`config.mk`:
```
export PLATFORM = ihp-sg13g2
export DESIGN_NAME = video_ts_task_queue_flat
export DESIGN_NICKNAME = d
export VERILOG_FILES = /design/src/rtl/video_ts_task_queue_pkg.sv /design/src/rtl/video_ts_task_queue_if.sv /design/src/rtl/video_ts_task_fifo.sv /design/src/rtl/video_ts_task_queue.sv /design/src/flat_wrapper.sv
export SDC_FILE = /design/constraint.sdc
export NUM_CORES = 1
export LEC_CHECK = 0
export BUFFER_PORTS_ARGS = -buffer_cell sg13g2_buf_2
export CORE_UTILIZATION = 37
export DETAILED_ROUTE_END_ITERATION = 12
export SYNTH_ARGS = -nofsm -noshare
export SYNTH_HDL_FRONTEND = slang
export SYNTH_SLANG_ARGS = --single-unit
```
`constraint.sdc`:
```
create_clock -name clk -period 1.7 [get_ports clk]
set_input_delay 0.34 -clock clk [delete_from_list [all_inputs] [get_ports clk]]
set_output_delay 0.34 -clock clk [all_outputs]
set_load 0.005 [all_outputs]
```
`src/rtl/video_ts_task_queue_pkg.sv`:
```
// Shared types for the TS render-task queue: field widths and the packed 40-bit task entry.
package video_ts_pkg;

    localparam int unsigned X_COORD_W = 9;
    localparam int unsigned X_SIZE_W  = 3;
    localparam int unsigned ADDR_W    = 6;
    localparam int unsigned LINE_W    = 9;
    localparam int unsigned PAGE_W    = 8;
    localparam int unsigned PAL_W     = 4;
    localparam int unsigned TASK_W    = 40;

    // Packed MSB-first: x_coord[39:31] .. pal[3:0]
    typedef struct packed {
        logic [X_COORD_W-1:0] x_coord;
        logic [X_SIZE_W-1:0]  x_size;
        logic                 flip;
        logic [ADDR_W-1:0]    addr;
        logic [LINE_W-1:0]    line;
        logic [PAGE_W-1:0]    page;
        logic [PAL_W-1:0]     pal;
    } ts_task_t;

endpackage

```
`src/rtl/video_ts_task_queue_if.sv`:
```
// Parser/renderer-facing bundle of the TS task queue; slave is the queue, master the surroundings.
interface video_ts_task_queue_if
    import video_ts_pkg::*;
#(
    parameter int unsigned AW = 2
) ();

    logic                 flush;
    logic                 enable;
    logic                 task_valid;
    logic                 task_ready;
    logic [X_COORD_W-1:0] task_x_coord;
    logic [X_SIZE_W-1:0]  task_x_size;
    logic                 task_flip;
    logic [ADDR_W-1:0]    task_addr;
    logic [LINE_W-1:0]    task_line;
    logic [PAGE_W-1:0]    task_page;
    logic [PAL_W-1:0]     task_pal;
    logic                 mem_rdy;
    logic                 tsr_go;
    logic [X_COORD_W-1:0] x_coord;
    logic [X_SIZE_W-1:0]  x_size;
    logic                 flip;
    logic [ADDR_W-1:0]    addr;
    logic [LINE_W-1:0]    line;
    logic [PAGE_W-1:0]    page;
    logic [PAL_W-1:0]     pal;
    logic [AW:0]          level;
    logic                 line_done;
    logic [7:0]           issued_cnt;

    modport slave (
        input  flush, enable, task_valid, task_x_coord, task_x_size, task_flip,
               task_addr, task_line, task_page, task_pal, mem_rdy,
        output task_ready, tsr_go, x_coord, x_size, flip, addr, line, page, pal,
               level, line_done, issued_cnt
    );

    modport master (
        output flush, enable, task_valid, task_x_coord, task_x_size, task_flip,
               task_addr, task_line, task_page, task_pal, mem_rdy,
        input  task_ready, tsr_go, x_coord, x_size, flip, addr, line, page, pal,
               level, line_done, issued_cnt
    );

endinterface

```
`src/rtl/video_ts_task_fifo.sv`:
```
// Synchronous FIFO with flush; head entry is read combinationally, no fall-through.
module video_ts_task_fifo
    import video_ts_pkg::*;
#(
    parameter int unsigned DEPTH = 4,
    parameter int unsigned AW    = 2,
    parameter int unsigned W     = TASK_W
) (
    input  logic          clk,
    input  logic          reset,
    input  logic          flush,
    input  logic          push,
    input  logic          pop,
    input  logic [W-1:0]  wdata,
    output logic [W-1:0]  rdata_c,
    output logic [AW:0]   count,
    output logic          full_c,
    output logic          empty_c
);

    localparam int unsigned CW = AW + 1;

    logic [W-1:0]  mem [DEPTH];
    logic [AW-1:0] wp;
    logic [AW-1:0] rp;
    logic          do_push;
    logic          do_pop;

    // A full FIFO refuses a push even when a pop frees a slot in the same cycle
    always_comb begin
        full_c  = (count == CW'(DEPTH));
        empty_c = (count == '0);
        do_push = push && !full_c;
        do_pop  = pop && !empty_c;
        rdata_c = mem[rp];
    end

    always_ff @(posedge clk) begin
        if (reset || flush) begin
            wp    <= '0;
            rp    <= '0;
            count <= '0;
        end else begin
            if (do_push) wp <= wp + AW'(1);
            if (do_pop)  rp <= rp + AW'(1);
            unique case ({do_push, do_pop})
                2'b10:   count <= count + CW'(1);
                2'b01:   count <= count - CW'(1);
                default: count <= count;
            endcase
        end
    end

    always_ff @(posedge clk) begin
        if (do_push && !flush && !reset) mem[wp] <= wdata;
    end

endmodule

```
`src/rtl/video_ts_task_queue.sv`:
```
// TS render-task buffer: queues parser tasks and launches one per renderer ready point.
module video_ts_task_queue
    import video_ts_pkg::*;
#(
    parameter int unsigned DEPTH = 4,
    parameter int unsigned AW    = 2
) (
    input  logic                    clk,
    input  logic                    reset,
    video_ts_task_queue_if.slave    bus
);

    ts_task_t          wr_task;
    ts_task_t          head;
    logic [TASK_W-1:0] head_bits;
    logic [AW:0]       count;
    logic              full_c;
    logic              empty_c;
    logic              ready_c;
    logic              go_c;
    logic [7:0]        issued_q;

    always_comb begin
        wr_task = '{x_coord: bus.task_x_coord, x_size: bus.task_x_size, flip: bus.task_flip,
                    addr: bus.task_addr, line: bus.task_line, page: bus.task_page,
                    pal: bus.task_pal};
        head    = ts_task_t'(head_bits);
        ready_c = !full_c && !bus.flush && !reset;
        // Straight from mem_rdy so the renderer can chain the next task at its ready point
        go_c    = bus.enable && bus.mem_rdy && !empty_c && !bus.flush && !reset;
    end

    video_ts_task_fifo #(
        .DEPTH (DEPTH),
        .AW    (AW),
        .W     (TASK_W)
    ) u_fifo (
        .clk     (clk),
        .reset   (reset),
        .flush   (bus.flush),
        .push    (bus.task_valid && ready_c),
        .pop     (go_c),
        .wdata   (TASK_W'(wr_task)),
        .rdata_c (head_bits),
        .count   (count),
        .full_c  (full_c),
        .empty_c (empty_c)
    );

    always_ff @(posedge clk) begin
        if (reset || bus.flush)           issued_q <= '0;
        else if (go_c && issued_q != 8'hFF) issued_q <= issued_q + 8'd1;
    end

    assign bus.task_ready = ready_c;
    assign bus.tsr_go     = go_c;
    assign bus.x_coord    = head.x_coord;
    assign bus.x_size     = head.x_size;
    assign bus.flip       = head.flip;
    assign bus.addr       = head.addr;
    assign bus.line       = head.line;
    assign bus.page       = head.page;
    assign bus.pal        = head.pal;
    assign bus.level      = count;
    assign bus.line_done  = empty_c && bus.mem_rdy && !go_c;
    assign bus.issued_cnt = issued_q;

endmodule

```
`src/flat_wrapper.sv`:
```
// flat-port wrapper written by rule: the top's interface ports become plain ports
module video_ts_task_queue_flat import video_ts_pkg::*;
#(
    parameter int unsigned DEPTH = 4,
    parameter int unsigned AW    = 2
)
  (clk, reset, bus_flush, bus_enable, bus_task_valid, bus_task_x_coord, bus_task_x_size, bus_task_flip, bus_task_addr, bus_task_line, bus_task_page, bus_task_pal, bus_mem_rdy, bus_task_ready, bus_tsr_go, bus_x_coord, bus_x_size, bus_flip, bus_addr, bus_line, bus_page, bus_pal, bus_level, bus_line_done, bus_issued_cnt);
  video_ts_task_queue_if #(.AW(AW)) bus_i ();
  input  logic clk;
  input  logic reset;
  input wire logic [$bits(bus_i.flush)-1:0] bus_flush;
  input wire logic [$bits(bus_i.enable)-1:0] bus_enable;
  input wire logic [$bits(bus_i.task_valid)-1:0] bus_task_valid;
  input wire logic [$bits(bus_i.task_x_coord)-1:0] bus_task_x_coord;
  input wire logic [$bits(bus_i.task_x_size)-1:0] bus_task_x_size;
  input wire logic [$bits(bus_i.task_flip)-1:0] bus_task_flip;
  input wire logic [$bits(bus_i.task_addr)-1:0] bus_task_addr;
  input wire logic [$bits(bus_i.task_line)-1:0] bus_task_line;
  input wire logic [$bits(bus_i.task_page)-1:0] bus_task_page;
  input wire logic [$bits(bus_i.task_pal)-1:0] bus_task_pal;
  input wire logic [$bits(bus_i.mem_rdy)-1:0] bus_mem_rdy;
  output wire logic [$bits(bus_i.task_ready)-1:0] bus_task_ready;
  output wire logic [$bits(bus_i.tsr_go)-1:0] bus_tsr_go;
  output wire logic [$bits(bus_i.x_coord)-1:0] bus_x_coord;
  output wire logic [$bits(bus_i.x_size)-1:0] bus_x_size;
  output wire logic [$bits(bus_i.flip)-1:0] bus_flip;
  output wire logic [$bits(bus_i.addr)-1:0] bus_addr;
  output wire logic [$bits(bus_i.line)-1:0] bus_line;
  output wire logic [$bits(bus_i.page)-1:0] bus_page;
  output wire logic [$bits(bus_i.pal)-1:0] bus_pal;
  output wire logic [$bits(bus_i.level)-1:0] bus_level;
  output wire logic [$bits(bus_i.line_done)-1:0] bus_line_done;
  output wire logic [$bits(bus_i.issued_cnt)-1:0] bus_issued_cnt;
  assign bus_i.flush = bus_flush;
  assign bus_i.enable = bus_enable;
  assign bus_i.task_valid = bus_task_valid;
  assign bus_i.task_x_coord = bus_task_x_coord;
  assign bus_i.task_x_size = bus_task_x_size;
  assign bus_i.task_flip = bus_task_flip;
  assign bus_i.task_addr = bus_task_addr;
  assign bus_i.task_line = bus_task_line;
  assign bus_i.task_page = bus_task_page;
  assign bus_i.task_pal = bus_task_pal;
  assign bus_i.mem_rdy = bus_mem_rdy;
  assign bus_task_ready = bus_i.task_ready;
  assign bus_tsr_go = bus_i.tsr_go;
  assign bus_x_coord = bus_i.x_coord;
  assign bus_x_size = bus_i.x_size;
  assign bus_flip = bus_i.flip;
  assign bus_addr = bus_i.addr;
  assign bus_line = bus_i.line;
  assign bus_page = bus_i.page;
  assign bus_pal = bus_i.pal;
  assign bus_level = bus_i.level;
  assign bus_line_done = bus_i.line_done;
  assign bus_issued_cnt = bus_i.issued_cnt;
  video_ts_task_queue #(.DEPTH(DEPTH), .AW(AW)) u_core (.clk(clk), .reset(reset), .bus(bus_i));
endmodule
```
==> impl_metrics.py, run 1 <==
metrics = {
    "setup_path": {
        "critPathLaunchType": "flop",
        "worst-path-buf-inv": 3,
        "crit_top_cell": "buf_2",
        "cp-end-kind": "output port",
        "slowest_stage": "mux4_1",
        "crit_family": "buffers and inverters",
        "max_stage_delay_ps": 270,
        "crit_required_ps": 1360,
        "crit_arrival_ps": 1250,
        "critPathMaxFanout": 7,
        "crit_chain": "buf_2 -> buf_4 -> mux4_1 -> buf_2",
        "crit_type": "flop to output port",
    },
    "synthesis": {
        "synth_ff_type": "dfrbpq_1",
        "ys_ff_latch": 177,
        "synth_common_cells": "177 x dfrbpq_1, 161 x mux2_1, 40 x mux4_1",
        "ys_warn_count": 1,
        "ys_seq_area_share_pct": 59.8,
        "syn_area_um2": 14500,
        "synth_top_area_cell": "dfrbpq_1",
        "yosysMostFrequentCell": "dfrbpq_1",
        "synth_cells": 491,
        "postSynthAreaPerCell_um2": 29.5,
        "synth.distinct_cells": 32,
        "synth_top_cell_area_share_pct": 59.8,
        "synth.area.top_cells": "dfrbpq_1 60%, mux2_1 20%, mux4_1 11%, buf_8 2.0%, buf_16 1.3%",
    },
    "detailed_routing": {
        "dr.pass1.iters": 4,
        "top_layer_used": "Metal4",
        "drcViolationCount": 0,
        "num_vias": 4501,
        "first_iter_violations": 153,
        "ant_nets": 0,
        "wl_metal2_um": 12200,
        "viasPerCell": 5.32,
        "wl_metal3_um": 11500,
        "wl_um": 23700,
        "wl_per_cell_um": 28.0,
        "wl_metal4_um": 58,
    },
    "clock_tree": {
        "cts_sinks": 177,
        "cts_post_setup_buffers_inserted": 0,
        "cts_tree": "built",
        "root_buffer": "buf_8",
        "clk_pin_slew_worst_paths_ps": 30,
        "clockBufferDepth": 3,
        "htree_levels": 5,
        "cts_buffers": 49,
        "clock_latency_ps": 380,
    },
    "placement": {
        "numPlacedInstances": 782,
        "hpwl_um": 17600,
        "gp_congestion": 0.535,
        "post_dp_cell_area_um2": 16500,
        "preCtsSetupSlack_ps": 87.6,
        "io_buffers": 99,
    },
    "sta": {
        "setup-tns-final_ps": 0,
        "fin_skew_ps": 19.1,
        "drv_slew": 0,
        "drv_fanout": 1,
        "relSlewSlack_pct": 88.8,
        "tightest_slew_ps": 281,
        "setup_viol": 0,
        "setup_slack_ps": 112,
        "rsz0062_at_grt": "no",
        "holdWs_ps": 170,
        "min_period_ps": 1590,
        "hold_violations": 0,
        "min_period_over_period_pct": 93.4,
        "max_freq_mhz": 630,
    },
    "finish": {
        "final_nets": 879,
        "fin_util_pct": 47.6,
        "instances_no_fill": 846,
        "diodes": 0,
        "drive_gt1_share_pct": 22.0,
        "area_delta_synth_final_pct": 25.0,
        "final_area_um2": 18100,
    },
    "floorplan": {
        "fp.dieW_um": 233,
        "core_area_um2": 38000,
        "die_h_um": 233,
        "num_io_pins": 100,
        "die_area_um2": 54300,
        "std_cell_rows": 51,
        "initial_core_util_pct": 38.1,
        "tap_cells": 0,
    },
    "global_route": {
        "grt_pass1_wl_um": 36900,
        "overflow": 0,
        "gr-usage-all-layers_pct": 5.95,
        "grt_max_degree": 17,
        "antenna_found_initial": 0,
        "grt_pass1_vias": 5202,
    },
    "power_and_ir_drop": {
        "power_density_nw_per_um2": 605,
        "p_total_mw": 11.0,
        "ir_worst_vdd_v": 0.00896,
        "power_leakage_nw": 1370,
    },
    "status": {
        "violations": "fanout limit",
        "status": "finished with violations",
    },
    "min_path": {
        "hp-class": "input port to flop",
    },
    "flow_run": {
        "maxCapViolCount": 0,
    },
}
## state kept, by name, indices dropped and copies added, names as in the netlist, named ones only
signal,flops
u_core.u_fifo.mem,160
u_core.u_fifo.count,3
u_core.bus.issued_cnt,8
u_core.u_fifo.rp,2
u_core.u_fifo.wp,2
## power breakdown
part / total (mW) / internal [mW] / switching, mW
Clock: 4.20 / 2.82 / 1.38
Sequential: 6.10 / 6.01 / 0.0955
Combinational: 0.655 / 0.415 / 0.240
Total: 11.0 / 9.24 / 1.71
## cells by family after synthesis
kind of cell / synth area share (%)
flip-flops: 59.8
AND/OR/NAND/NOR: 3.10
other: 0.0501
XOR/XNOR: 0.801
AO/OA/AOI/OAI: 0.889
buffers and inverters: 4.68
multiplexers: 30.7
## repair_timing
| item | in CTS | in global routing |
|---|---|---|
| hold buffers | 0 | 0 |
| setup endpoints to repair | 27 | 14 |
| resized for setup | 6 | 4 |
## worst register-to-register path: stages (launching register included)
cell	delay, ps
dfrbpq_1	260
nor2_1	100
a21oi_2	140
and2_1	160
nand3_1	160
buf_1	200
buf_4	150
mux2_1	150
## layout by cell type (no fill, tap or decap)
master | netlist | layout
nand3_1 | 9 | 9
nor2_1 | 13 | 13
buf_1 | 11 | 18
a221oi_1 | 1 | 1
dfrbpq_2 | 0 | 1
nor3_1 | 3 | 3
mux2_1 | 161 | 161
mux4_1 | 40 | 40
or3_1 | 1 | 1
or2_1 | 1 | 1
buf_2 | 2 | 118
buf_16 | 4 | 16
and4_1 | 1 | 1
a21oi_2 | 1 | 1
tiehi | 1 | 177
dfrbpq_1 | 177 | 176
nor2b_1 | 2 | 2
nand2_2 | 1 | 1
nor4_1 | 1 | 1
xor2_1 | 1 | 1
buf_8 | 12 | 33
nor2_2 | 1 | 1
inv_1 | 8 | 23
nand3b_1 | 1 | 1
nand4_1 | 3 | 3
or4_1 | 1 | 1
a21oi_1 | 5 | 5
buf_4 | 5 | 13
nand2_1 | 8 | 8
nor3_2 | 2 | 2
o21ai_1 | 6 | 6
xnor2_1 | 7 | 7
and2_1 | 1 | 1
## final timing paths
path / start / slack (ps) / cells after the start / end
worst min register to register: u_core.u_fifo.mem[2][4] / 320 / 1 / u_core.u_fifo.mem[2][4]
worst max-delay path: flop / 110 / 4 / bus_line[6]
worst max register to register: u_core.u_fifo.count[1] / 260 / 7 / u_core.u_fifo.mem[2][36]
worst min-delay path: bus_task_line[7] / 170 / 2 / u_core.u_fifo.mem[2][19]
## layout make-up
| cell class | instances | area (um^2) |
|---|---|---|
| Tie cell | 177 | 1280 |
| Fill cell | 2097 | 19900 |
| Inverter | 8 | 43.5 |
| Multi-Input combinational cell | 271 | 5140 |
| Sequential cell | 177 | 8670 |
| Clock buffer | 49 | 1500 |
| Clock inverter | 15 | 81.6 |
| Timing Repair Buffer | 149 | 1390 |
## metal layers
| layer | vias to the layer above | track usage (%) |
|---|---|---|
| Metal4 | 0 | 0 |
| Metal5 | - | 0 |
| Metal1 | 2513 | - |
| Metal2 | 1978 | 13.4 |
| Metal3 | 10 | 10.6 |
Note: power is estimated with default switching activity, not from simulation.
==> run 2: changes to the inputs <==
BUFFER_PORTS_ARGS = not set   (was -buffer_cell sg13g2_buf_2)
DONT_BUFFER_PORTS = 1   (was not set)
==> run 2 against run 1 <==
  * The flow still finishes with violations (fanout limit)
  * Largest cell class unchanged
  * Sequential share of layout area is 2.5 points higher
  * Register-to-register slack improved by 30 ps
  * Total power fell by 1.8%
  * Via count shrank 3.7%
  * Die area stayed put
  * Combinational power down 25%
  * Maximum frequency increased by 2.7%
  * First-iteration DRC count up 1.3%
  * Critical path type unchanged
==> impl_metrics.py, run 2 (synthesis results as in run 1) <==
metrics = {
    "status": {
        "status": "finished with violations",
        "violations": "fanout limit",
    },
    "floorplan": {
        "tap_cells": 0,
        "fp.dieW_um": 233,
        "initial_core_util_pct": 38.1,
        "die_area_um2": 54300,
        "num_io_pins": 100,
        "core_area_um2": 38000,
        "std_cell_rows": 51,
        "die_h_um": 233,
    },
    "detailed_routing": {
        "first_iter_violations": 155,
        "viasPerCell": 5.80,
        "dr.pass1.iters": 4,
        "ant_nets": 0,
        "wl_um": 24800,
        "wl_per_cell_um": 33.2,
        "num_vias": 4335,
        "drcViolationCount": 0,
    },
    "setup_path": {
        "worst-path-buf-inv": 2,
        "slowest_stage": "mux4_1",
        "crit_chain": "buf_2 -> buf_4 -> mux4_1",
        "max_stage_delay_ps": 290,
        "crit_family": "buffers and inverters",
        "r2r-start": "u_core.u_fifo.count[0]",
        "critPathLaunchType": "flop",
        "crit_type": "flop to output port",
        "crit_arrival_ps": 1210,
        "crit_required_ps": 1360,
        "cp-end-kind": "output port",
        "critPathMaxFanout": 6,
    },
    "global_route": {
        "antenna_found_initial": 0,
        "gr-usage-all-layers_pct": 6.22,
        "busiest_layer": "Metal2",
        "grt_max_degree": 17,
        "overflow": 0,
        "grt_util_metal2_pct": 14.9,
        "grtUsagemetal3_pct": 10.4,
        "grt_pass1_vias": 5011,
        "grt_pass1_wl_um": 38000,
        "use_metal4_pct": 0.00801,
    },
    "placement": {
        "numPlacedInstances": 684,
        "hpwl_um": 18700,
        "io_buffers": 0,
        "gp_congestion": 0.529,
    },
    "sta": {
        "fin_skew_ps": 19.5,
        "setup_viol": 0,
        "holdWs_ps": 84.2,
        "min_period_ps": 1550,
        "drv_slew": 0,
        "max_freq_mhz": 646,
        "relSlewSlack_pct": 89.3,
        "min_period_over_period_pct": 91.0,
        "rsz0062_at_grt": "no",
        "tightest_slew_ps": 268,
        "hold_violations": 0,
        "setup-tns-final_ps": 0,
        "drv_fanout": 1,
    },
    "power_and_ir_drop": {
        "ir_worst_vdd_v": 0.00890,
        "power_leakage_nw": 1420,
        "power_density_nw_per_um2": 625,
    },
    "clock_tree": {
        "clock_latency_ps": 380,
        "cts_tree": "built",
        "hold_buffers": 0,
        "clk_pin_slew_worst_paths_ps": 30,
        "cts_buffers": 49,
        "cts_sinks": 177,
        "cts_post_setup_buffers_inserted": 0,
        "htree_levels": 5,
        "clockBufferDepth": 3,
        "root_buffer": "buf_8",
    },
    "finish": {
        "largest_register": "u_core.u_fifo.mem",
        "largest_reg_flops": 160,
        "final_nets": 781,
        "final_common_cell": "tiehi",
        "drive_gt1_share_pct": 11.2,
        "instances_no_fill": 748,
        "diodes": 0,
        "final_cell_mix": "177 x tiehi, 176 x dfrbpq_1, 161 x mux2_1",
        "area_delta_synth_final_pct": 18.7,
        "fin_util_pct": 45.2,
    },
    "flow_run": {
        "maxCapViolCount": 0,
    },
    "min_path": {
        "hp-class": "input port to flop",
        "hp-start": "bus_task_line[6]",
    },
}
-- run 2: changes by cell type in the layout (fill, tap and decap cells not counted) --
cell and change:
buf_1 +4, buf_4 -8, buf_2 -96, buf_8 +2
-- run 2: where the power goes --
group	switching, mW	total, mW	internal [mW]
logic	0.192	0.489	0.297
registers	0.100	6.11	6.01
clock network	1.34	4.16	2.82
-- run 2: stage by stage --
step	setup WS (ps)	instance area, um^2	total power [mW]
2_1_floorplan	350	15800	6.53
3_3_place_gp	178	15600	6.63
3_5_place_dp	156	15600	6.65
4_1_cts	31.2	17200	10.8
5_1_grt	48.7	17200	11.1
6_report	153	17200	10.8
-- run 2: path summary, 6_finish.rpt --
kind         slack, ps                       end  cells after the start
min                 80  u_core.u_fifo.mem[2][18]                      1
min reg2reg        310  u_core.u_fifo.mem[1][16]                      1
max reg2reg        290  u_core.u_fifo.mem[1][21]                      7
max                150               bus_addr[1]                      3
-- run 2: area by class of cell --
type / instances / area [um^2]
clock buffers: 49 / 1500
clock inverters: 15 / 81.6
fillers: 2098 / 20800
inverters: 8 / 43.5
multi-input cells: 271 / 5140
flip-flops and latches: 177 / 8670
tie cells: 177 / 1280
repair buffers: 51 / 479
-- run 2: layer usage --
metal | wire length, um | vias to the layer above
Metal1 | - | 2313
Metal2 | 13300 | 1981
Metal3 | 11300 | 41
Metal4 | 226 | 0
Metal5 | 0 | -
-- run 2: what timing repair did --
action	in CTS	in global routing
setup endpoints to repair	12	1
endpoints found under the hold margin	0	0
resized for setup	3	1
==> run 3: changes to the inputs <==
CTS_CLUSTER_DIAMETER = 60   (was not set)
REMOVE_ABC_BUFFERS = 1   (was not set)
==> run 3 against run 2 <==
  * The flow still finishes with violations (fanout limit)
  * Total power is essentially flat
  * Sequential cell count is the same
  * Clock power is essentially flat
  * Register-to-register slack lost 60 ps
  * Utilization grew 0.23 points
  * Maximum frequency shrank 1.1%
  * Cell count grew 0.13%
  * Routed wire length shrank 2.5%
  * Cell area grew 0.51%
  * Clock skew shrank 15 ps
==> impl_metrics.py, run 3 (synthesis results as in run 1) <==
metrics = {
    "setup_path": {
        "critPathLaunchType": "flop",
        "crit_required_ps": 1360,
        "cp-end-kind": "output port",
        "crit_chain": "buf_1 -> mux4_1",
        "reg2reg_slack_ps": 230,
        "critPathMaxFanout": 8,
        "slowest_stage": "dfrbpq_1",
        "crit_arrival_ps": 1220,
        "crit_family": "flip-flops",
        "worst-path-buf-inv": 1,
        "crit_type": "flop to output port",
        "max_stage_delay_ps": 310,
    },
    "detailed_routing": {
        "viasPerCell": 5.71,
        "drcViolationCount": 0,
        "ant_nets": 0,
        "wl_um": 24200,
        "first_iter_violations": 169,
        "num_vias": 4274,
        "dr.pass1.iters": 4,
        "wl_per_cell_um": 32.3,
    },
    "floorplan": {
        "die_area_um2": 54300,
        "core_area_um2": 38000,
        "std_cell_rows": 51,
        "fp.dieW_um": 233,
        "tap_cells": 0,
        "die_h_um": 233,
        "initial_core_util_pct": 38.1,
        "num_io_pins": 100,
    },
    "sta": {
        "min_period_over_period_pct": 92.0,
        "hold_violations": 0,
        "relSlewSlack_pct": 88.6,
        "drv_fanout": 1,
        "max_freq_mhz": 639,
        "tightest_slew_ps": 287,
        "drv_slew": 0,
        "rsz0062_at_grt": "no",
        "setup_slack_ps": 135,
        "fin_skew_ps": 4.71,
        "min_period_ps": 1560,
        "setup_viol": 0,
        "setup-tns-final_ps": 0,
    },
    "min_path": {
        "hp-class": "input port to flop",
    },
    "placement": {
        "io_buffers": 0,
        "gp_congestion": 0.519,
        "numPlacedInstances": 685,
        "post_dp_cell_area_um2": 15700,
        "preCtsSetupSlack_ps": 139,
        "hpwl_um": 18300,
    },
    "clock_tree": {
        "root_buffer": "buf_8",
        "clockBufferDepth": 3,
        "clock_latency_ps": 370,
        "htree_levels": 5,
        "hold_buffers": 0,
        "cts_sinks": 177,
        "clk_pin_slew_worst_paths_ps": 30,
        "cts_buffers": 49,
        "cts_tree": "built",
    },
    "status": {
        "violations": "fanout limit",
        "status": "finished with violations",
    },
    "finish": {
        "final_area_um2": 17300,
        "fill_cells": 2097,
        "final_nets": 782,
        "ff_latch_area_um2": 8670,
        "drive_gt1_share_pct": 11.5,
        "instances_no_fill": 749,
        "diodes": 0,
        "final_cell_mix": "177 x tiehi, 176 x dfrbpq_1, 161 x mux2_1",
        "area_delta_synth_final_pct": 19.3,
        "final_common_cell": "tiehi",
        "largest_register": "u_core.u_fifo.mem",
        "largest_reg_flops": 160,
        "multi_input_area_um2": 5140,
    },
    "global_route": {
        "antenna_found_initial": 0,
        "grt_pass1_vias": 4937,
        "overflow": 0,
        "grt_max_degree": 17,
        "gr-usage-all-layers_pct": 6.02,
        "grt_pass1_wl_um": 36900,
    },
    "flow_run": {
        "maxCapViolCount": 0,
    },
    "power_and_ir_drop": {
        "power_density_nw_per_um2": 622,
        "power_leakage_nw": 1410,
        "ir_worst_vdd_v": 0.00608,
    },
}
-- run 3: repair_timing --
action | CTS | global route
endpoints found under the setup margin | 3 | 0
resized for setup | 1 | 0
setup buffers | 0 | 0
-- run 3: path summary, 6_finish.rpt --
kind                                 from                       end  cells after the start
setup / recovery                     flop             bus_x_size[0]                      2
hold / removal        bus_task_x_coord[5]  u_core.u_fifo.mem[3][36]                      1
setup reg to reg   u_core.u_fifo.count[1]  u_core.u_fifo.mem[1][13]                      7
hold reg to reg   u_core.u_fifo.mem[1][0]   u_core.u_fifo.mem[1][0]                      1
-- run 3: cell type report --
cell class | instances | area share, %
clock buffers | 49 | 8.70
clock inverters | 15 | 0.472
inverters | 8 | 0.252
multi-input cells | 271 | 29.7
flip-flops and latches | 177 | 50.2
tie cells | 177 | 7.43
repair buffers | 52 | 3.27
-- run 3: stage by stage --
stage,total power [mW],hold slack (ps),util [%]
6_report,10.8,97.7,45.5
5_1_grt,11.1,61.1,45.5
4_1_cts,10.8,70.7,45.5
3_5_place_dp,6.65,310,41.3
3_3_place_gp,6.63,308,41.3
2_1_floorplan,6.52,299,-
-- run 3: where the power goes --
group / switching [mW] / internal [mW] / total, mW
combinational: 0.190 / 0.298 / 0.488
clock: 1.34 / 2.82 / 4.15
sequential: 0.100 / 6.01 / 6.11
total: 1.63 / 9.12 / 10.8
-- run 3: layer usage --
layer,vias to the layer above,wire length (um),global-route usage [%]
Metal1,2320,-,-
Metal2,1924,12900,14.5
Metal3,30,11100,10.1
Metal4,0,129,0
Metal5,-,0,0
